File: config.mk
export PLATFORM = asap7
export DESIGN_NAME = level_safe_driver
export DESIGN_NICKNAME = d
export VERILOG_FILES = /design/src/rtl/level_safe_driver.sv
export SDC_FILE = /design/constraint.sdc
export NUM_CORES = 1
export LEC_CHECK = 0
export BUFFER_PORTS_ARGS = -buffer_cell BUFx2_ASAP7_75t_R
export CORE_AREA = 1.5 1.5 5.6 5.8
export CORNER = BC
export DETAILED_ROUTE_END_ITERATION = 8
export DIE_AREA = 0 0 7.1 7.3
export MAX_ROUTING_LAYER = M5
export PLACE_DENSITY_LB_ADDON = 0.1
export SETUP_SLACK_MARGIN = 15.0
export SLEW_MARGIN = 20
export SYNTH_ARGS = -nofsm -noshare
export SYNTH_HDL_FRONTEND = slang
export SYNTH_SLANG_ARGS = --single-unit
File: constraint.sdc
# times in ps, capacitances in fF
create_clock -name clk -period 220 [get_ports clk]
set_input_delay 44 -clock clk [delete_from_list [all_inputs] [get_ports clk]]
set_output_delay 44 -clock clk [all_outputs]
set_load 2 [all_outputs]
File: src/rtl/level_safe_driver.sv
// Drives a single-bit external level from a ready/valid request and holds every edge for Hold_Cycles enabled cycles.
// Optional pulse requests are compiled in when LEVEL_SAFE_DRIVER_PULSE_EN is defined.
module level_safe_driver #(
  parameter int   Hold_Cycles = 32,
  parameter logic Idle_Level  = 1'b0
) (
  input  logic clk,
  input  logic clk_en,
  input  logic async_rst,
  input  logic req_valid,
  input  logic req_level,
  input  logic req_pulse,
  output logic req_ready,
  output logic io_out,
  output logic busy,
  output logic done
);

  localparam int              CntW = $clog2(Hold_Cycles + 1);
  localparam logic [CntW-1:0] Load = CntW'(Hold_Cycles - 1);

  localparam logic [1:0] IDLE = 2'd0;
  localparam logic [1:0] HOLD = 2'd1;
`ifdef LEVEL_SAFE_DRIVER_PULSE_EN
  localparam logic [1:0] PULSE_ACT = 2'd2;
  localparam logic [1:0] PULSE_REC = 2'd3;
`endif

  generate
    if (Hold_Cycles < 1) begin : g_bad_hold
      $error("level_safe_driver: Hold_Cycles must be at least 1");
    end
  endgenerate

  logic [1:0]      state;
  logic [CntW-1:0] cnt;
  logic            is_pulse;

`ifdef LEVEL_SAFE_DRIVER_PULSE_EN
  assign is_pulse = req_pulse;
`else
  // Pulse requests degrade to level requests; the port stays for pin compatibility.
  logic unused_req_pulse;
  assign unused_req_pulse = req_pulse;
  assign is_pulse         = 1'b0;
`endif

  assign req_ready = (state == IDLE);
  assign busy      = (state != IDLE);

  always_ff @(posedge clk or posedge async_rst) begin
    if (async_rst) begin
      state  <= IDLE;
      cnt    <= '0;
      io_out <= Idle_Level;
      done   <= 1'b0;
    end else begin
      // done is a strobe: it never survives past one clock, even if clk_en drops.
      done <= 1'b0;
      if (clk_en) begin
        case (state)
          IDLE: begin
            if (req_valid) begin
              if (is_pulse) begin
`ifdef LEVEL_SAFE_DRIVER_PULSE_EN
                io_out <= ~io_out;
                cnt    <= Load;
                state  <= PULSE_ACT;
`endif
              end else if (req_level != io_out) begin
                io_out <= req_level;
                cnt    <= Load;
                state  <= HOLD;
              end else begin
                done <= 1'b1;
              end
            end
          end
          HOLD: begin
            if (cnt == '0) begin
              state <= IDLE;
              done  <= 1'b1;
            end else begin
              cnt <= cnt - 1'b1;
            end
          end
`ifdef LEVEL_SAFE_DRIVER_PULSE_EN
          PULSE_ACT: begin
            if (cnt == '0) begin
              io_out <= ~io_out;
              cnt    <= Load;
              state  <= PULSE_REC;
            end else begin
              cnt <= cnt - 1'b1;
            end
          end
          PULSE_REC: begin
            if (cnt == '0) begin
              state <= IDLE;
              done  <= 1'b1;
            end else begin
              cnt <= cnt - 1'b1;
            end
          end
`endif
          default: state <= IDLE;
        endcase
      end
    end
  end

endmodule

Word-level counts from Yosys, hierarchy flattened

Index checks and enable logic that the tools add are counted.

Flip-flop bits (word level): 10
Bits in latches: 0
Bits in writable memories: 0
Bits in read-only memories: 0
Input port bits: 6
Word-level logic and storage cells: 31
Memories: 0

Add/sub/neg operators: 1
Multipliers: 0
Div/mod/pow operators: 0
$lt $le $gt $ge: 0
Equal/unequal tests: 6
Shift operators: 0
Mux-type cells: 13
Bitwise operators: 0
Reduce and logical (&&, ||, !) cells: 7

Operator list:

| kind                | count |
|---|---|
| $mux 6              | 3 |
| $pmux 6 s2          | 1 |
| $reduce_and 4->1    | 2 |
| $logic_not 6->1     | 1 |
| $mux 2              | 3 |
| $ne 2x2->1 const B  | 3 |
| $sub 6x1->6 const B | 1 |
| $reduce_and 5->1    | 1 |
| $mux 1              | 4 |
| $pmux 2 s2          | 1 |
| $reduce_bool 2->1   | 2 |
| $eq 2x1->1 const B  | 1 |
| $logic_not 2->1     | 1 |
| $ne 2x1->1 const B  | 1 |
| $pmux 1 s2          | 1 |
| $ne 1x1->1          | 1 |

Depth between registers and ports, before layout

Gate-level depths: netlist of run 1.

Depth in word-level cells: 5
Depth in mapped cells: 6
Depth with buffers taken out: 4

Worst setup path after synthesis of run 1

Ideal clock, no wire load.

Path kind: reg2reg
Start point: register cnt[0]
End point: register cnt[2]
Setup time: 14.9 ps
Data arrival time: 134.7 ps
Slack: 70.4 ps
Stages on the path, launching flop included: 5
Path buffers: 0
Period minus slack after synthesis: 149.6 ps
Path through: DFFASRHQNx1 -> AND5x2 -> AOI211x1 -> AND4x2 -> NOR2x2

Longest elaborated chain between the ends: 3
Elaborated cells on any way between the ends: 6

RTL lines:

| what                                                  | RTL line | RTL |
|---|---|---|
| start: declaration                                    | 36       | `logic [CntW-1:0] cnt;` |
| start signal: assignment                              | 72       | `cnt <= Load;` |
| start signal: assignment                              | 84       | `cnt <= cnt - 1'b1;` |
| $sub 6x1->6 / $logic_not 6->1 (equally long branches) | 84, 80   |  |
| $mux 6 / $ne 2x2->1 (equally long branches)           | --       |  |
| $pmux 6 s2 / $reduce_and 5->1 (equally long branches) | --       |  |

Parallel ways exist; a longest one is shown, timed or not. The select of a mux whose other input is x is not followed.
A chain may end at the register's enable or synchronous reset.

Worst setup path after layout of run 1

Start point: register state[0]
End point: output req_ready

Longest elaborated chain between the ends: 1

RTL lines:

| what                     | RTL line | RTL |
|---|---|---|
| start: declaration       | 35       | `logic [1:0] state;` |
| start signal: assignment | 53       | `state <= IDLE;` |
| start signal: assignment | 73       | `state <= HOLD;` |
| start signal: assignment | 81       | `state <= IDLE;` |
| $logic_not 2->1          | 48       | `assign req_ready = (state == IDLE);` |
| end: declaration         | 13       | `output logic req_ready,` |

Every way passes these cells.

==> impl_metrics.env, run 1 <==
export IMPL_p_clk_frac=0.140
export IMPL_avgSynthCellArea_um2=0.145
export IMPL_cts_tree="built"
export IMPL_syn_to_final_growth_pct=22.1
export IMPL_final_nets=82
export IMPL_grt_pass1_wl_um=211
export IMPL_wl_m4_um=10
export IMPL_yosys_area_share_simple=0.211
export IMPL_track_usage=0.0459
export IMPL_p_switching_mw=0.140
export IMPL_r2r_start="cnt[0]$_DFFE_PP0P_"
export IMPL_wl_m3_um=53
export IMPL_tns_ps=0
export IMPL_postRouteAntennaNets=0
export IMPL_maxSlewHeadroom=0.826
export IMPL_cts_setup_buffers=0
export IMPL_crit_slowest_cell="DFFASRHQNx1"
export IMPL_via_per_inst=4.94
export IMPL_p_seq_frac=0.424
export IMPL_clock_latency_ps=28
export IMPL_wl_per_cell_um=1.18
export IMPL_tightestPinTransition_ps=55.6
export IMPL_cts_sinks=9
export IMPL_sw_frac_of_total=0.430
export IMPL_cts_buffer_depth=2
export IMPL_hold_violations=0
export IMPL_vias=519
export IMPL_r2r_slack_ps=61
export IMPL_cts_hold_buf=0
export IMPL_first_global_vias=492
export IMPL_critPathKind="reg2out"
export IMPL_synthAdderAreaFrac=0
export IMPL_die_area_um2=51.8
export IMPL_pre_cts_ws_ps=63.4
export IMPL_synth_comb_area_leader="compound AO/OA/AOI/OAI gates"
export IMPL_drv_cap=0
export IMPL_finalCritPeriodShare=0.807
export IMPL_vdd_drop_max_mv=6.43
export IMPL_clkTransAtPathRegs_ps=13
export IMPL_critPathRequiredTime_ps=176
export IMPL_yosysSeqAreaShare=0.414
export IMPL_drt_iter0_markers=40
export IMPL_slowest_delay_ps=59
export IMPL_io_pins=10
export IMPL_drc_errors=0
export IMPL_root_buffer="BUFx2"
export IMPL_grt_max_degree=10
export IMPL_numCtsBuffers=3
export IMPL_final_min_clock_period_ps=178
export IMPL_p_int_mw=0.185
export IMPL_cp_max_fo=7
export IMPL_ys_ff_latch=9
export IMPL_outcome="finished, final reports clean"
export IMPL_r2r_cells=4
export IMPL_worstPathCellList="BUFx3, BUFx2"
export IMPL_synth_top_cell_area_share=0.414
export IMPL_wl_um=124
export IMPL_endpoint_kind="output port"
export IMPL_timing_critical_path_arrival_ps=134
export IMPL_place_congestion=0.536
export IMPL_cts_max_level=1
export IMPL_drive_above_1_share=0.307
export IMPL_synthXorXnorAreaFrac=0.0212
export IMPL_die_y_um=7.30
export IMPL_yosys_area_top_type="DFFASRHQNx1"
export IMPL_setup_viol=0
export IMPL_ys_warn_count=1
export IMPL_finalClockSkew_ps=1.46
export IMPL_n_antenna_cell=0
export IMPL_leakage_nw=4.70
export IMPL_rsz0062_at_grt="false"
export IMPL_ys_types=22
export IMPL_hold_class="in2async"
export IMPL_pwr_share_comb=0.436
export IMPL_synth_area_um2=8.24
export IMPL_initial_core_util=0.502
export IMPL_synthTopCellsByArea="DFFASRHQNx1 (41%), AOI21x1 (7.1%), AND3x1 (5.3%), INVx1 (4.8%), NAND2x1 (4.2%)"
export IMPL_synth_compound_area_frac=0.239
export IMPL_worst_slack_ps=42.4
export IMPL_power_mw=0.325
export IMPL_rows=15
export IMPL_globalRouteOverflowTotal=0
export IMPL_fillers=104
export IMPL_place_hpwl_um=97.8
export IMPL_wirelength_m2_um=50
export IMPL_power_density_mw_per_mm2=32300
export IMPL_syn_inst=57
export IMPL_die_w_um=7.10
export IMPL_clock_fmax_mhz=5630
export IMPL_post_cts_resized=0
export IMPL_startpoint="state[0]$_DFFE_PP0P_"
export IMPL_drv_slew=0
export IMPL_reg2reg_to="cnt[2]$_DFFE_PP0P_"
export IMPL_io_buffers=8
export IMPL_fp_coreArea_um2=16.4
export IMPL_start_kind="flop"
export IMPL_dr_pass1_iters=3
layout by cell type (no fill, tap or decap):
cell type	n
AND2x2	1
AND3x1	5
AND4x1	1
AND4x2	2
AND5x2	1
AO21x1	3
AO22x2	1
AOI211x1	1
AOI21x1	5
BUFx2	12
BUFx3	1
DFFASRHQNx1	9
INVx1	9
INVx8	1
NAND2x1	4
NOR2x1	1
NOR2x2	1
OA21x2	3
OAI21x1	3
OAI22x1	1
TIEHIx1	9
XNOR2x1	1
worst max-delay path by stage:
stage | slack, ps | end
finish | 42 | req_ready
global route | 38 | req_ready
CTS | 42 | req_ready
detailed placement | 63 | cnt[2]$_DFFE_PP0P_
global placement | 63 | cnt[2]$_DFFE_PP0P_
floorplan | 70 | cnt[2]$_DFFE_PP0P_
flip-flops by register name, summed over array words and instances (netlist names):
register,flops
cnt,6
done,1
io_out,1
state,1
logic make-up (layout without fill, tap and decap cells):
family	count (synthesis)	in the layout
compound gates	17	17
simple gates	16	16
buf+inv	13	23
flops	9	9
other cells	1	9
xor+xnor	1	1
worst max-delay path: cells and delay by family (launching register included):
| kind | cells | cell delay, ps |
|---|---|---|
| DFF | 1 | 59 |
| buffers and inverters | 2 | 45 |
metrics by stage:
step / utilization / cells / instance area, µm² / hold slack (ps)
6_report: 0.613 / 105 / 10.1 / 25.7
2_1_floorplan: - / 65 / 8.59 / 39.2
3_5_place_dp: 0.596 / 101 / 9.77 / 47.7
5_1_grt: 0.613 / 105 / 10.1 / 24.8
3_3_place_gp: 0.596 / 101 / 9.77 / 47.3
4_1_cts: 0.613 / 105 / 10.1 / 25.9
per-layer routing:
metal | vias to the layer above | track usage | share of wire
M6 | 0 | - | 0
M5 | 0 | 0.0331 | 0.081
M1 | 215 | - | -
M4 | 7 | 0.0195 | 0.081
M7 | - | - | 0
M3 | 22 | 0.0536 | 0.43
M2 | 275 | 0.0709 | 0.40
cells in the mapped netlist:
cell type / instances
AND4x2: 2
BUFx2: 1
AOI211x1: 1
INVx1: 9
NOR2x2: 1
INVx8: 1
OA21x2: 3
TIEHIx1: 1
XNOR2x1: 1
AO21x1: 3
NAND2x1: 4
AND2x2: 1
DFFASRHQNx1: 9
OAI22x1: 1
BUFx6f: 2
AND4x1: 1
OAI21x1: 3
AND3x1: 5
AND5x2: 1
AO22x2: 1
NOR2x1: 1
AOI21x1: 5
power by group through the flow:
stage	Clock (mW)	Combinational (mW)	Sequential, mW
3_5_place_dp	0	0.142	0.139
4_1_cts	0.0460	0.143	0.138
2_1_floorplan	0	0.137	0.129
3_3_place_gp	0	0.141	0.139
5_1_grt	0.0491	0.149	0.140
6_report	0.0457	0.142	0.138
layout make-up:
class / count / area [µm²] / area share
sequential: 9 / 3.41 / 0.339
timing repair buffer: 9 / 0.671 / 0.0667
tie: 9 / 0.394 / 0.0391
multi-input combinational: 34 / 3.88 / 0.386
inverter: 10 / 0.539 / 0.0536
clock buffer: 4 / 0.292 / 0.0290
tap: 30 / 0.875 / 0.0870
Power figures use the tool's default switching activity.
==> run 2, diff against run 1 <==
--- a/config.mk
+++ b/config.mk
@@ -5,11 +5,12 @@
 export SDC_FILE = /design/constraint.sdc
 export NUM_CORES = 1
 export LEC_CHECK = 0
+export ABC_AREA = 1
 export BUFFER_PORTS_ARGS = -buffer_cell BUFx2_ASAP7_75t_R
-export CORE_AREA = 1.5 1.5 5.6 5.8
+export CORE_MARGIN = 1.5
+export CORE_UTILIZATION = 55
 export CORNER = BC
 export DETAILED_ROUTE_END_ITERATION = 8
-export DIE_AREA = 0 0 7.1 7.3
 export MAX_ROUTING_LAYER = M5
 export PLACE_DENSITY_LB_ADDON = 0.1
 export SETUP_SLACK_MARGIN = 15.0
==> constraint.sdc (replaced) <==
# times in ps, capacitances in fF
create_clock -name clk -period 170 [get_ports clk]
set_input_delay 34 -clock clk [delete_from_list [all_inputs] [get_ports clk]]
set_output_delay 34 -clock clk [all_outputs]
set_load 2 [all_outputs]
==> run 2 against run 1 <==
Via count increased by 30%. Power up 71%. Synthesized cell count up 18%. Sequential power rose by 13%. Clock power increased by 30%. Critical path type unchanged.
==> impl_metrics.env, run 2 <==
export IMPL_hold_violations=0
export IMPL_ys_ff_latch=9
export IMPL_maxSlewHeadroom=0.821
export IMPL_rsz0062_at_grt="true"
export IMPL_endpoint_kind="output port"
export IMPL_leakage_nw=8.18
export IMPL_synth_main_ff_cell="DFFASRHQNx1"
export IMPL_regMostFlops="cnt"
export IMPL_wl_m3_um=89
export IMPL_synth_compound_area_frac=0.145
export IMPL_ys_warn_count=1
export IMPL_globalRouteOverflowTotal=0
export IMPL_ys_async_sr_fraction=1.00
export IMPL_first_global_vias=650
export IMPL_cts_buffer_depth=2
export IMPL_cts_tree="built"
export IMPL_reg2reg_to="cnt[2]$_DFFE_PP0P_"
export IMPL_worst_slack_ps=10.5
export IMPL_wl_um=174
export IMPL_wl_per_cell_um=1.34
export IMPL_most_common_layout_cells="NAND2x1 (13), BUFx3 (13), INVx1 (11), BUFx2 (10)"
export IMPL_synthTopCellsByArea="DFFASRHQNx1 (38%), NAND2x1 (15%), NAND3x1 (7.2%), INVx1 (5.9%), XOR2x2 (5.4%)"
export IMPL_startpoint="state[0]$_DFFE_PP0P_"
export IMPL_r2r_cells=7
export IMPL_yosysSeqAreaShare=0.380
export IMPL_r2r_start="state[0]$_DFFE_PP0P_"
export IMPL_postRouteAntennaNets=0
export IMPL_power_density_mw_per_mm2=43100
export IMPL_synthAdderAreaFrac=0
export IMPL_final_min_clock_period_ps=159
export IMPL_critPathKind="reg2out"
export IMPL_fp_coreArea_um2=15.1
export IMPL_syn_to_final_growth_pct=43.7
export IMPL_synth_most_common_cell="NAND2x1"
export IMPL_wirelength_m2_um=67
export IMPL_drc_errors=0
export IMPL_clock_latency_ps=29
export IMPL_drive_above_1_share=0.402
export IMPL_die_w_um=7.04
export IMPL_drv_slew=0
export IMPL_finalClockSkew_ps=1.44
export IMPL_drt_iter0_markers=10
export IMPL_start_kind="flop"
export IMPL_synthXorXnorAreaFrac=0.0537
export IMPL_tns_ps=0
export IMPL_setup_viol=0
export IMPL_pre_cts_ws_ps=3.06
export IMPL_cts_hold_buf=0
export IMPL_cts_max_level=1
export IMPL_place_hpwl_um=115
export IMPL_clkTransAtPathRegs_ps=13
export IMPL_synth_area_um2=8.97
export IMPL_vias=676
export IMPL_yosys_area_top_type="DFFASRHQNx1"
export IMPL_numCtsBuffers=3
export IMPL_via_per_inst=5.20
export IMPL_synth_comb_area_leader="simple AND/OR/NAND/NOR gates"
export IMPL_root_buffer="BUFx2"
export IMPL_final_nets=109
export IMPL_cp_max_fo=4
export IMPL_die_area_um2=49.5
export IMPL_ys_types=16
export IMPL_n_antenna_cell=0
export IMPL_track_usage=0.0590
export IMPL_syn_inst=67
export IMPL_hold_class="in2async"
export IMPL_largest_reg_flops=6
export IMPL_timing_critical_path_arrival_ps=125
export IMPL_yosys_area_share_simple=0.345
export IMPL_vdd_drop_max_mv=8.57
export IMPL_io_pins=10
export IMPL_grt_max_degree=10
export IMPL_cts_sinks=9
export IMPL_tightestPinTransition_ps=57.2
export IMPL_routed_top_layer="M5"
export IMPL_clock_fmax_mhz=6270
export IMPL_avgSynthCellArea_um2=0.134
export IMPL_grt_pass1_wl_um=279
export IMPL_dr_pass1_iters=2
export IMPL_fillers=70
export IMPL_die_y_um=7.04
export IMPL_rows=14
export IMPL_synth_top_cell_area_share=0.380
export IMPL_r2r_slack_ps=12
export IMPL_outcome="finished, final reports clean"
export IMPL_wl_m4_um=7
export IMPL_initial_core_util=0.594
export IMPL_io_buffers=8
export IMPL_finalCritPeriodShare=0.938
export IMPL_place_congestion=0.543
export IMPL_drv_cap=0
export IMPL_critPathRequiredTime_ps=136
export IMPL_netlist_top_cells_count="NAND2x1 (15), INVx1 (12), DFFASRHQNx1 (9), NOR2x1 (5)"
[run 2: changes by cell type in the layout (fill, tap and decap cells not counted), moves of 2 or more]
cell / change
AND3x1: -3
AND4x2: -2
BUFx2: -2
BUFx3: +12
BUFx6f: +3
INVx1: +2
NAND2x1: +9
NAND2x2: +3
NAND3x1: +4
NOR2x1: +3
XOR2x2: +3
[run 2: power by group]
group / internal [mW] / switching [mW]
Sequential: 0.126 / 0.0304
Clock: 0.0311 / 0.0281
Combinational: 0.168 / 0.172
[run 2: critical path: stages (launching register included)]
cell and delay [ps]:
DFFASRHQNx1 59, INVx6 11, BUFx12f 14, BUFx6f 12
[run 2: per-stage QoR]
step	util	instance area, µm²	total power, mW	hold slack [ps]	std cells
global route	0.853	12.9	0.576	15.0	130
floorplan	-	9.39	0.386	31.1	75
CTS	0.815	12.3	0.524	16.0	124
global placement	0.743	11.2	0.432	35.9	116
detailed placement	0.743	11.2	0.438	36.3	116
finish	0.853	12.9	0.556	16.2	130
[run 2: what timing repair did]
action / CTS / global route
setup buffers: 4 / 6
setup endpoints to repair: 8 / 8
gates resized for setup: 9 / 1
pin swaps: 1 / 3
gates cloned: 0 / 0
[run 2: per-layer routing]
| metal | up-vias | GRT usage |
|---|---|---|
| M1 | 265 | - |
| M2 | 377 | 0.0848 |
| M3 | 24 | 0.0958 |
| M4 | 10 | 0.0167 |
| M5 | 0 | 0.0237 |
| M6 | 0 | - |
| M7 | - | - |
[run 2: cell families (layout without fill, tap and decap cells)]
| family | after synthesis | count (layout) |
|---|---|---|
| other | 1 | 9 |
| and+or+nand+nor | 29 | 29 |
| DFF | 9 | 9 |
| buffers and inverters | 13 | 40 |
| AOI/OAI and AO/OA | 12 | 12 |
| xor gates and xnor gates | 3 | 3 |
[run 2: final cells by class]
| cell class | instances | area, µm² | share of cell area |
|---|---|---|---|
| Clock buffer | 4 | 0.292 | 0.0226 |
| Inverter | 13 | 0.656 | 0.0509 |
| Multi-Input combinational cell | 44 | 5.04 | 0.391 |
| Sequential cell | 9 | 3.41 | 0.265 |
| Tap cell | 28 | 0.816 | 0.0633 |
| Tie cell | 9 | 0.394 | 0.0305 |
| Timing Repair Buffer | 23 | 2.27 | 0.176 |
[run 2: how the worst max path moves through the flow]
stage | end | slack [ps] | depth (start not counted)
2_1_floorplan | cnt[0]$_DFFE_PP0P_ | -8 | 6
3_5_place_dp | cnt[0]$_DFFE_PP0P_ | 3 | 6
6_report | busy | 11 | 3
4_1_cts | busy | 11 | 3
3_3_place_gp | cnt[1]$_DFFE_PP0P_ | 4 | 6
5_1_grt | busy | 6 | 3
==> run 3, diff against run 2 <==
--- a/config.mk
+++ b/config.mk
@@ -12,7 +12,7 @@
 export CORNER = BC
 export DETAILED_ROUTE_END_ITERATION = 8
 export MAX_ROUTING_LAYER = M5
-export PLACE_DENSITY_LB_ADDON = 0.1
+export PLACE_DENSITY = 0.88
 export SETUP_SLACK_MARGIN = 15.0
 export SLEW_MARGIN = 20
 export SYNTH_ARGS = -nofsm -noshare
==> run 3 against run 2 <==
Sequential power about the same. Setup slack lost 0.55 ps. Cell count fell by 1.5%. Global-route usage fell by 0.095 points. Critical path type unchanged. Critical endpoint unchanged.
==> impl_metrics.env, run 3 (synthesis results as in run 2) <==
export IMPL_drv_slew=0
export IMPL_fp_coreArea_um2=15.1
export IMPL_wl_per_cell_um=1.28
export IMPL_rows=14
export IMPL_reg2reg_to="cnt[2]$_DFFE_PP0P_"
export IMPL_place_congestion=0.537
export IMPL_multi_input_area_um2=4.99
export IMPL_rsz0062_at_grt="true"
export IMPL_critPathKind="reg2out"
export IMPL_fillers=58
export IMPL_worstPathCellList="INVx6, BUFx12f, BUFx6f"
export IMPL_first_global_vias=604
export IMPL_track_usage=0.0581
export IMPL_crit_slowest_cell="DFFASRHQNx1"
export IMPL_final_min_clock_period_ps=160
export IMPL_setup_viol=0
export IMPL_leakage_nw=7.87
export IMPL_vdd_drop_max_mv=9.19
export IMPL_most_common_layout_cells="NAND2x1 (14), INVx1 (11), BUFx3 (11), BUFx2 (10)"
export IMPL_regMostFlops="cnt"
export IMPL_cts_tree="built"
export IMPL_power_mw=0.538
export IMPL_die_w_um=7.04
export IMPL_cts_hold_buf=0
export IMPL_place_hpwl_um=116
export IMPL_globalRouteOverflowTotal=0
export IMPL_dp_cells=115
export IMPL_worst_slack_ps=9.96
export IMPL_hold_class="in2async"
export IMPL_seqCellArea_um2=3.41
export IMPL_r2r_cells=7
export IMPL_cts_buffer_depth=2
export IMPL_pre_cts_ws_ps=2.73
export IMPL_critPathBufInv=3
export IMPL_clkTransAtPathRegs_ps=14
export IMPL_wl_um=164
export IMPL_timing_critical_path_arrival_ps=126
export IMPL_post_route_util=0.838
export IMPL_slowest_delay_ps=59
export IMPL_die_y_um=7.04
export IMPL_outcome="finished, final reports clean"
export IMPL_clock_fmax_mhz=6250
export IMPL_grt_max_degree=10
export IMPL_final_common_cell="NAND2x1"
export IMPL_tightestPinTransition_ps=56.5
export IMPL_largest_reg_flops=6
export IMPL_die_area_um2=49.5
export IMPL_power_density_mw_per_mm2=42500
export IMPL_io_pins=10
export IMPL_numCtsBuffers=3
export IMPL_start_kind="flop"
export IMPL_finalClockSkew_ps=1.74
export IMPL_io_buffers=8
export IMPL_tns_ps=0
export IMPL_drive_above_1_share=0.380
export IMPL_finalCritPeriodShare=0.941
export IMPL_r2r_slack_ps=13
export IMPL_initial_core_util=0.594
export IMPL_postRouteAntennaNets=0
export IMPL_cts_sinks=9
export IMPL_root_buffer="BUFx2"
export IMPL_maxSlewHeadroom=0.823
export IMPL_drv_cap=0
export IMPL_cp_max_fo=5
export IMPL_syn_to_final_growth_pct=41.1
export IMPL_cp_top_family="flip-flops"
export IMPL_n_antenna_cell=0
export IMPL_critPathRequiredTime_ps=136
export IMPL_hold_violations=0
export IMPL_endpoint_kind="output port"
export IMPL_clock_latency_ps=29
export IMPL_r2r_start="state[0]$_DFFE_PP0P_"
export IMPL_via_per_inst=5.34
export IMPL_stdcell_count=128
export IMPL_final_nets=107
export IMPL_vias=683
export IMPL_drt_iter0_markers=27
export IMPL_drc_errors=0
export IMPL_cts_max_level=1
export IMPL_hold_ws_ps=15.0
export IMPL_place_area_um2=11.1
export IMPL_grt_pass1_wl_um=284
export IMPL_fin_area_um2=12.7
export IMPL_dr_pass1_iters=2
## run 3: cell types whose count changed in the layout (fill, tap and decap cells not counted), sizes merged
| cell | before | now |
|---|---|---|
| BUF | 27 | 25 |
## run 3: timing repair
item                                    4_1_cts  5_1_grt
endpoints found under the setup margin        9        9
cloned                                        0        0
resized for setup                             8        1
pin swaps                                     3        2
setup buffers                                 5        4
## run 3: worst max path at each step
stage / start / end / slack, ps / cells past startpoint
2_1_floorplan: state[0]$_DFFE_PP0P_ / cnt[0]$_DFFE_PP0P_ / -8 / 6
3_3_place_gp: state[0]$_DFFE_PP0P_ / cnt[0]$_DFFE_PP0P_ / 5 / 6
3_5_place_dp: state[0]$_DFFE_PP0P_ / cnt[2]$_DFFE_PP0P_ / 3 / 6
4_1_cts: state[0]$_DFFE_PP0P_ / busy / 10 / 3
5_1_grt: state[0]$_DFFE_PP0P_ / busy / 8 / 3
6_report: state[0]$_DFFE_PP0P_ / busy / 10 / 3
## run 3: power by group
group,switching (mW),total (mW),internal [mW]
clock network,0.0291,0.0602,0.0311
registers,0.0309,0.157,0.126
logic,0.167,0.321,0.154
## run 3: metal layers
metal,vias to the layer above,track usage,wire (µm)
M3,42,0.0869,83
M1,261,-,-
M4,5,0.0117,18
M2,375,0.0980,55
M5,0,0.0212,7
M7,-,-,0
M6,0,-,0
## run 3: worst register-to-register path: cells and delay by family, from the launching register on
kind | cells | stage delay (ps)
DFF | 1 | 58
AOI/OAI and AO/OA | 2 | 28
buffers and inverters | 2 | 27
and+or+nand+nor | 3 | 31
## run 3: layout make-up
| cell class | instances | share of cell area |
|---|---|---|
| clock buffer | 4 | 0.0230 |
| multi-input combinational | 44 | 0.394 |
| sequential | 9 | 0.270 |
| inverter | 13 | 0.0518 |
| tap | 28 | 0.0645 |
| timing repair buffer | 21 | 0.166 |
| tie | 9 | 0.0311 |
